File: config.mk
export PLATFORM = ihp-sg13g2
export DESIGN_NAME = hb_interp2
export DESIGN_NICKNAME = d
export VERILOG_FILES = /design/src/rtl/hb_pkg.sv /design/src/rtl/hb_sat16.sv /design/src/rtl/hb_interp2.sv
export SDC_FILE = /design/constraint.sdc
export NUM_CORES = 2
export LEC_CHECK = 0
export BUFFER_PORTS_ARGS = -buffer_cell sg13g2_buf_1
export CORE_ASPECT_RATIO = 0.9
export CORE_MARGIN = 25
export CORE_UTILIZATION = 45
export DETAILED_ROUTE_END_ITERATION = 6
export PLACE_DENSITY = 0.65
export SLEW_MARGIN = 25
export SYNTH_ARGS = -nofsm -noshare
export SYNTH_HDL_FRONTEND = slang
export SYNTH_SLANG_ARGS = --single-unit
File: constraint.sdc
create_clock -name clk -period 3.1 [get_ports clk]
set_input_delay 0.62 -clock clk [delete_from_list [all_inputs] [get_ports clk]]
set_output_delay 0.62 -clock clk [all_outputs]
set_load 0.01 [all_outputs]
File: src/rtl/hb_pkg.sv
// Shared half-band constants for the 2x interpolator and decimator.
package hb_pkg;
  localparam int NUM_TAPS   = 14;
  localparam int NUM_PAIRS  = NUM_TAPS / 2;
  localparam int SAMPLE_W   = 16;
  localparam int CENTER_Q15 = 16384;

  // Q15 outer-tap coefficients, symmetric about the center tap.
  localparam logic signed [15:0] W [0:NUM_PAIRS-1] = '{
    16'sd1, -16'sd10, 16'sd64, -16'sd275, 16'sd897, -16'sd2577, 16'sd10091
  };
endpackage

File: src/rtl/hb_sat16.sv
// Arithmetic right shift (floor) followed by clamp to signed 16-bit.
module hb_sat16 #(
  parameter int SHIFT = 14
) (
  input  logic signed [35:0] acc_i,
  output logic signed [15:0] y_o
);
  logic signed [35:0] sh;

  // Shift then clamp to [-32768, 32767].
  always_comb begin
    sh = acc_i >>> SHIFT;
    if (sh > 36'sd32767)       y_o = 16'sh7fff;
    else if (sh < -36'sd32768) y_o = 16'sh8000;
    else                       y_o = sh[15:0];
  end
endmodule

File: src/rtl/hb_interp2.sv
// 2x half-band interpolator: one input per 6 clocks, two outputs per input.
// Phase A is the polyphase FIR over the outer taps, phase B is the center
// tap passed straight through (0.5 coefficient times gain 2 is exact).
module hb_interp2
  import hb_pkg::*;
#(
  parameter int COEF_SHIFT = 14
) (
  input  logic        clk,
  input  logic        reset_n,
  input  logic [15:0] x_in,
  input  logic        x_in_valid,
  output logic        x_in_ready,
  output logic [15:0] y_out,
  output logic        y_out_valid
);
  typedef enum logic [2:0] {
    IDLE  = 3'd0,
    PAIR  = 3'd1,
    MULT  = 3'd2,
    SUM   = 3'd3,
    OUT_A = 3'd4,
    OUT_B = 3'd5
  } state_t;

  state_t state_q, state_d;

  logic signed [SAMPLE_W-1:0] t_q [NUM_TAPS];
  logic signed [SAMPLE_W:0]   p_q [NUM_PAIRS];
  logic signed [32:0]         m_q [NUM_PAIRS];
  logic signed [35:0]         acc_q, acc_d;
  logic signed [15:0]         sat_y;
  logic                       accept;

  assign x_in_ready = (state_q == IDLE);
  assign accept     = x_in_valid && x_in_ready;

  // Next-state: IDLE waits for a sample, every other state lasts one cycle.
  always_comb begin
    state_d = state_q;
    case (state_q)
      IDLE:    if (accept) state_d = PAIR;
      PAIR:    state_d = MULT;
      MULT:    state_d = SUM;
      SUM:     state_d = OUT_A;
      OUT_A:   state_d = OUT_B;
      OUT_B:   state_d = IDLE;
      default: state_d = IDLE;
    endcase
  end

  // Adder tree over the registered products.
  always_comb begin
    acc_d = '0;
    for (int j = 0; j < NUM_PAIRS; j++) acc_d = acc_d + 36'(m_q[j]);
  end

  // State register.
  always_ff @(posedge clk or negedge reset_n) begin
    if (!reset_n) state_q <= IDLE;
    else          state_q <= state_d;
  end

  // Delay line shifts only on acceptance, so it stays frozen during a pass.
  always_ff @(posedge clk or negedge reset_n) begin
    if (!reset_n) begin
      for (int k = 0; k < NUM_TAPS; k++) t_q[k] <= '0;
    end else if (accept) begin
      t_q[0] <= x_in;
      for (int k = 1; k < NUM_TAPS; k++) t_q[k] <= t_q[k-1];
    end
  end

  // Datapath pipeline: symmetric pair sums, products, accumulate.
  always_ff @(posedge clk or negedge reset_n) begin
    if (!reset_n) begin
      for (int j = 0; j < NUM_PAIRS; j++) begin
        p_q[j] <= '0;
        m_q[j] <= '0;
      end
      acc_q <= '0;
    end else begin
      if (state_q == PAIR)
        for (int j = 0; j < NUM_PAIRS; j++)
          p_q[j] <= (SAMPLE_W+1)'(t_q[j]) + (SAMPLE_W+1)'(t_q[NUM_TAPS-1-j]);
      if (state_q == MULT)
        for (int j = 0; j < NUM_PAIRS; j++)
          m_q[j] <= 33'(p_q[j]) * 33'(W[j]);
      if (state_q == SUM)
        acc_q <= acc_d;
    end
  end

  hb_sat16 #(.SHIFT(COEF_SHIFT)) u_sat (
    .acc_i (acc_q),
    .y_o   (sat_y)
  );

  // Output register: phase A then phase B, holding value between strobes.
  always_ff @(posedge clk or negedge reset_n) begin
    if (!reset_n) begin
      y_out       <= '0;
      y_out_valid <= 1'b0;
    end else begin
      y_out_valid <= (state_q == OUT_A) || (state_q == OUT_B);
      if (state_q == OUT_A)      y_out <= sat_y;
      else if (state_q == OUT_B) y_out <= t_q[NUM_PAIRS-1];
    end
  end
endmodule

Word level (Yosys, flattened, before mapping):

Cells that the tools add are included.

* $add $sub $neg: 13
* multipliers: 5
* order comparisons: 2
* equal/unequal tests: 6
* mux-type cells: 6
* reduce and logical (&&, ||, !) cells: 4

Operators with widths (count)
* $add A16 B16 Y17: 7
* $mux W16: 4
* $add A31 B32 Y33: 1
* $mul A17 B15 Y32 const B: 1
* $add A29 B30 Y31: 1
* $mul A17 B13 Y30 const B: 1
* $add A28 B28 Y29: 1
* $add A24 B27 Y28: 1
* $mul A17 B11 Y28 const B: 1
* $mul A17 B10 Y27 const B: 1
* $add A23 B23 Y24: 1
* $add A17 B22 Y23: 1
* $gt A22 B16 Y1 const B: 1
* $lt A22 B16 Y1 const B: 1
* $mul A17 B4 Y21 const B: 1
* $pmux W3 S5: 1
* $eq A3 B2 Y1 const B: 2
* $eq A3 B3 Y1 const B: 2
* $eq A3 B1 Y1 const B: 1
* $logic_not A3 Y1: 1
* $mux W3: 1
* $ne A2 B1 Y1 const B: 1
* $reduce_bool A2 Y1: 1
* $logic_and A1 B1 Y1: 1
* $logic_or A1 B1 Y1: 1

* bits in registers: 571
* logic and storage cells: 68

Logic depth before layout (Yosys ltp):

* depth in word-level cells: 6
* depth in mapped cells: 29

By module:

A second synthesis with hierarchy kept.

* cell total of the unflattened synthesis: 8903
* area, all modules: 111555.1 µm²

Modules (own cells, without submodules)
* hb_interp2: instances 1, cells an instance 8846, area an instance 110993.2 µm²
* hb_sat16: instances 1, cells an instance 57, area an instance 561.9 µm²

Least setup slack after synthesis:

No wires, ideal clock.

* path kind: register to register
* from: register m_q[39] (netlist bit)
* to: register acc_q[21]
* setup time: 126 ps
* arrival time: 3144 ps
* data required time: 2974 ps
* slack: -170 ps
* stages on the path, launching flop included: 29
* period minus slack after synthesis: 3270 ps
* cells stage by stage: dfrbpq_1 > buf_2 > o21ai_1 > and2_1 > buf_2 > xnor2_1 > buf_2 > mux2_1 > a221oi_1 > buf_1 > and2_1 > buf_1 > o21ai_1 > buf_1 > a21oi_1 > a21o_1 > nand3_1 > a221oi_1 > o21ai_1 > a221oi_1 > buf_2 > a221oi_1 > nor4_2 > a21oi_1 > nor4_2 > nor2_1 > a221oi_1 > xor2_1 > o21ai_1

* longest elaborated chain between the ends: 2

Ends and longest elaborated chain
* from (decl): RTL line hb_interp2.sv:30 `logic signed [32:0] m_q [NUM_PAIRS];`
* from (signal, indexed assignment): RTL line hb_interp2.sv:88 `m_q[j] <= 33'(p_q[j]) * 33'(W[j]);`
* $add A29 B30 Y31: RTL line hb_interp2.sv:55 `for (int j = 0; j < NUM_PAIRS; j++) acc_d = acc_d + 36'(m_q[j]);`
* $add A31 B32 Y33: RTL line hb_interp2.sv:55
* to (signal assigned): RTL line hb_interp2.sv:81 `acc_q <= '0;`
* to (signal assigned): RTL line hb_interp2.sv:90 `acc_q <= acc_d;`
* to (decl): RTL line hb_interp2.sv:31 `logic signed [35:0] acc_q, acc_d;`

No other way between the ends.
A chain may end at the register's enable or synchronous reset.

Final worst setup path:

* from: register p_q[17] (netlist bit)
* to: register m_q[42] (netlist bit)

* longest elaborated chain between the ends: 1

Ends and longest elaborated chain
* from (decl): RTL line hb_interp2.sv:29 `logic signed [SAMPLE_W:0] p_q [NUM_PAIRS];`
* from (signal, indexed assignment): RTL line hb_interp2.sv:85 `p_q[j] <= (SAMPLE_W+1)'(t_q[j]) + (SAMPLE_W+1)'(t_q[NUM_TAPS-1-j]);`
* $mul A17 B13 Y30: RTL line hb_interp2.sv:88

No other way between the ends.

==> results.json <==
{
  "ios": 37,
  "antenna_found_initial": 0,
  "die_h_um": 518,
  "final_util_pct": 54.1,
  "syn_avg_cell_area_sq_um": 12.3,
  "maxSlewViolCount": 0,
  "fp.dieW_um": 570,
  "cp_common_cell": "buf_1",
  "core_area_sq_mm": 0.241,
  "cap_violations": 0,
  "crit_slowest_cell": "dfrbpq_2",
  "fillerInstances": 13998,
  "grt-ovfl-total": 0,
  "yosys_register_bits": 549,
  "path_buf_inv": 25,
  "clock_latency_ns": 0.37,
  "period_share_pct": 118,
  "fin_skew_ns": 0.0414,
  "clk_path_buf_depth": 3,
  "cts_tree": "done",
  "layout-drive-gt1-share_pct": 9.03,
  "hp-class": "reg -> reg",
  "synth_top_cell_by_area": "dfrbpq_1",
  "num_rows": 123,
  "first_global_vias": 63794,
  "syn_area_sq_mm": 0.109,
  "setup_viol": 48,
  "drt_wl_total_um": 279000,
  "grt_pass1_wl_um": 423000,
  "drt-wirelength-per-cell_um": 25.8,
  "final_cell_count_no_fill": 10825,
  "layout.nets": 10833,
  "via_per_inst": 6.13,
  "max_freq_mhz": 273,
  "ff_latch_area_sq_mm": 0.0270,
  "hpwl_um": 225000,
  "drc": 0,
  "layout_min_cycle_time_ns": 3.66,
  "whs_path_depth": 2,
  "cts_root_buf": "buf_16",
  "r2r_cells": 36,
  "dp.cells": 10277,
  "crit_fanout": 6,
  "yosys-top-cells-area": "dfrbpq_1 (25%), xnor2_1 (13%), o21ai_1 (9.0%)",
  "vias": 66341,
  "place.gp.congestion": 0.544,
  "drv_fanout": 1,
  "path_class": "reg -> reg",
  "wl_metal4_um": 16300,
  "cp_data_arrival_time_ns": 3.86,
  "syn_inst": 8880,
  "final_common_cell": "buf_1",
  "violations": "fanout limit, setup timing",
  "start_kind": "flop",
  "final_cell_mix": "buf_1 (2578), o21ai_1 (1081), nand2_1 (1055)",
  "crit_cells": 36,
  "synth_top_area_share_pct": 24.6,
  "grt_max_degree": 17,
  "synth.distinct_cells": 36,
  "nWellTaps": 0,
  "rsz0062_at_grt": "yes",
  "multiInputGateArea_sq_mm": 0.0719,
  "track_usage_pct": 11.7,
  "status": "complete, but fails checks",
  "area_delta_synth_final_pct": 19.3,
  "crit_required_ns": 3.31,
  "cp-end-kind": "flop",
  "path_clk_slew_ns": 0.03,
  "reg2reg_slack_ns": -0.56,
  "numPortBuffers": 36,
  "syn_nets": 8899,
  "floorplan.initialDensity_pct": 45.3,
  "wl_metal2_um": 134000,
  "synth_seq_area_share_pct": 24.6,
  "hold_buffers": 0,
  "first_pass_iters": 5,
  "die_area_sq_mm": 0.295,
  "worst_slew_margin_rel_pct": 76.4,
  "crit_family": "buffers and inverters",
  "clock-sinks": 549,
  "yosysWarnings": 1,
  "worstMarginPinSlew_ns": 0.591,
  "htree_num_levels": 4,
  "finalWorstSetupSlack_ns": -0.559,
  "postRouteAntennaNets": 0,
  "synth_flop_cell": "dfrbpq_1",
  "metal3_length_um": 128000,
  "drt_iter0_drc": 4316,
  "hold_violations": 0,
  "critPathMaxStageDelay_ns": 0.25,
  "cts_buffers": 86,
  "antenna_cells": 0
}
routing by layer:
layer	up-vias	global-route usage (%)	share of wire (%)
Metal4	68	0.669	5.9
Metal2	30264	27.1	48
Metal5	-	0.0397	0.25
Metal3	2428	19.7	46
Metal1	33581	-	-
kinds of logic after synthesis:
kind of cell / share of synthesized area (%)
and+or+nand+nor: 22.2
AOI/OAI and AO/OA: 20.2
muxes: 4.33
xor gates and xnor gates: 17.8
DFF: 24.6
buffers and inverters: 10.9
what timing repair did:
item                                    4_1_cts  5_1_grt
pin swaps                                   329      489
setup buffers                               399      206
endpoints found under the setup margin       58      104
resized for setup                           269      290
worst reg2reg max path: cells and delay by family (launching register included):
kind            cells  stage delay [ns]
simple gates        4             0.48
flops               1             0.25
compound gates      6             0.76
xor+xnor            1             0.11
buf+inv            25             1.91
path summary, 6_finish.rpt:
check,start,end
max,p_q[17],m_q[42]
min,acc_q[27],acc_q[27]
max reg2reg,p_q[17],m_q[42]
min reg2reg,acc_q[27],acc_q[27]
max in group asynchronous,reset_n,m_q[124]
min in group asynchronous,reset_n,m_q[39]
synth_stat cells (all sizes together), types with 10 or more instances:
cell / n
nor3: 150
a21oi: 567
xor2: 337
mux2: 257
nor2: 675
nand3: 218
nand4: 60
nor4: 54
a21o: 195
a221oi: 185
nand3b: 22
and3: 30
nor2b: 165
xnor2: 1002
inv: 309
or2: 119
and4: 10
o21ai: 1081
dfrbpq: 549
buf: 1250
nand2b: 159
nand2: 1107
a22oi: 184
or3: 29
and2: 156
sequential cells by signal (all words and copies together), names as in the netlist:
name         flops
t_q            224
m_q            167
p_q            119
acc_q           19
y_out           16
state_q          3
y_out_valid      1
final cells by class:
type | count | area share [%]
flip-flops and latches | 549 | 20.7
clock inverters | 2 | 0.00973
multi-input cells | 6772 | 55.1
clock buffers | 97 | 3.37
repair buffers | 3096 | 19.5
inverters | 309 | 1.32
metrics by stage:
step,setup TNS [ns],setup slack (ns),hold slack (ns),cell area [sq um]
5_1_grt,-25.87,-0.771,0.260,131000
2_1_floorplan,-0.386,-0.0972,0.262,110000
3_3_place_gp,-7.52,-0.434,0.273,120000
6_report,-11.15,-0.559,0.288,131000
4_1_cts,-5.50,-0.347,0.289,129000
3_5_place_dp,-10.89,-0.523,0.280,120000
Power is left out: the tool's default activity adds up to more than one toggle a clock period on the data nets, which glitch-free logic cannot reach.
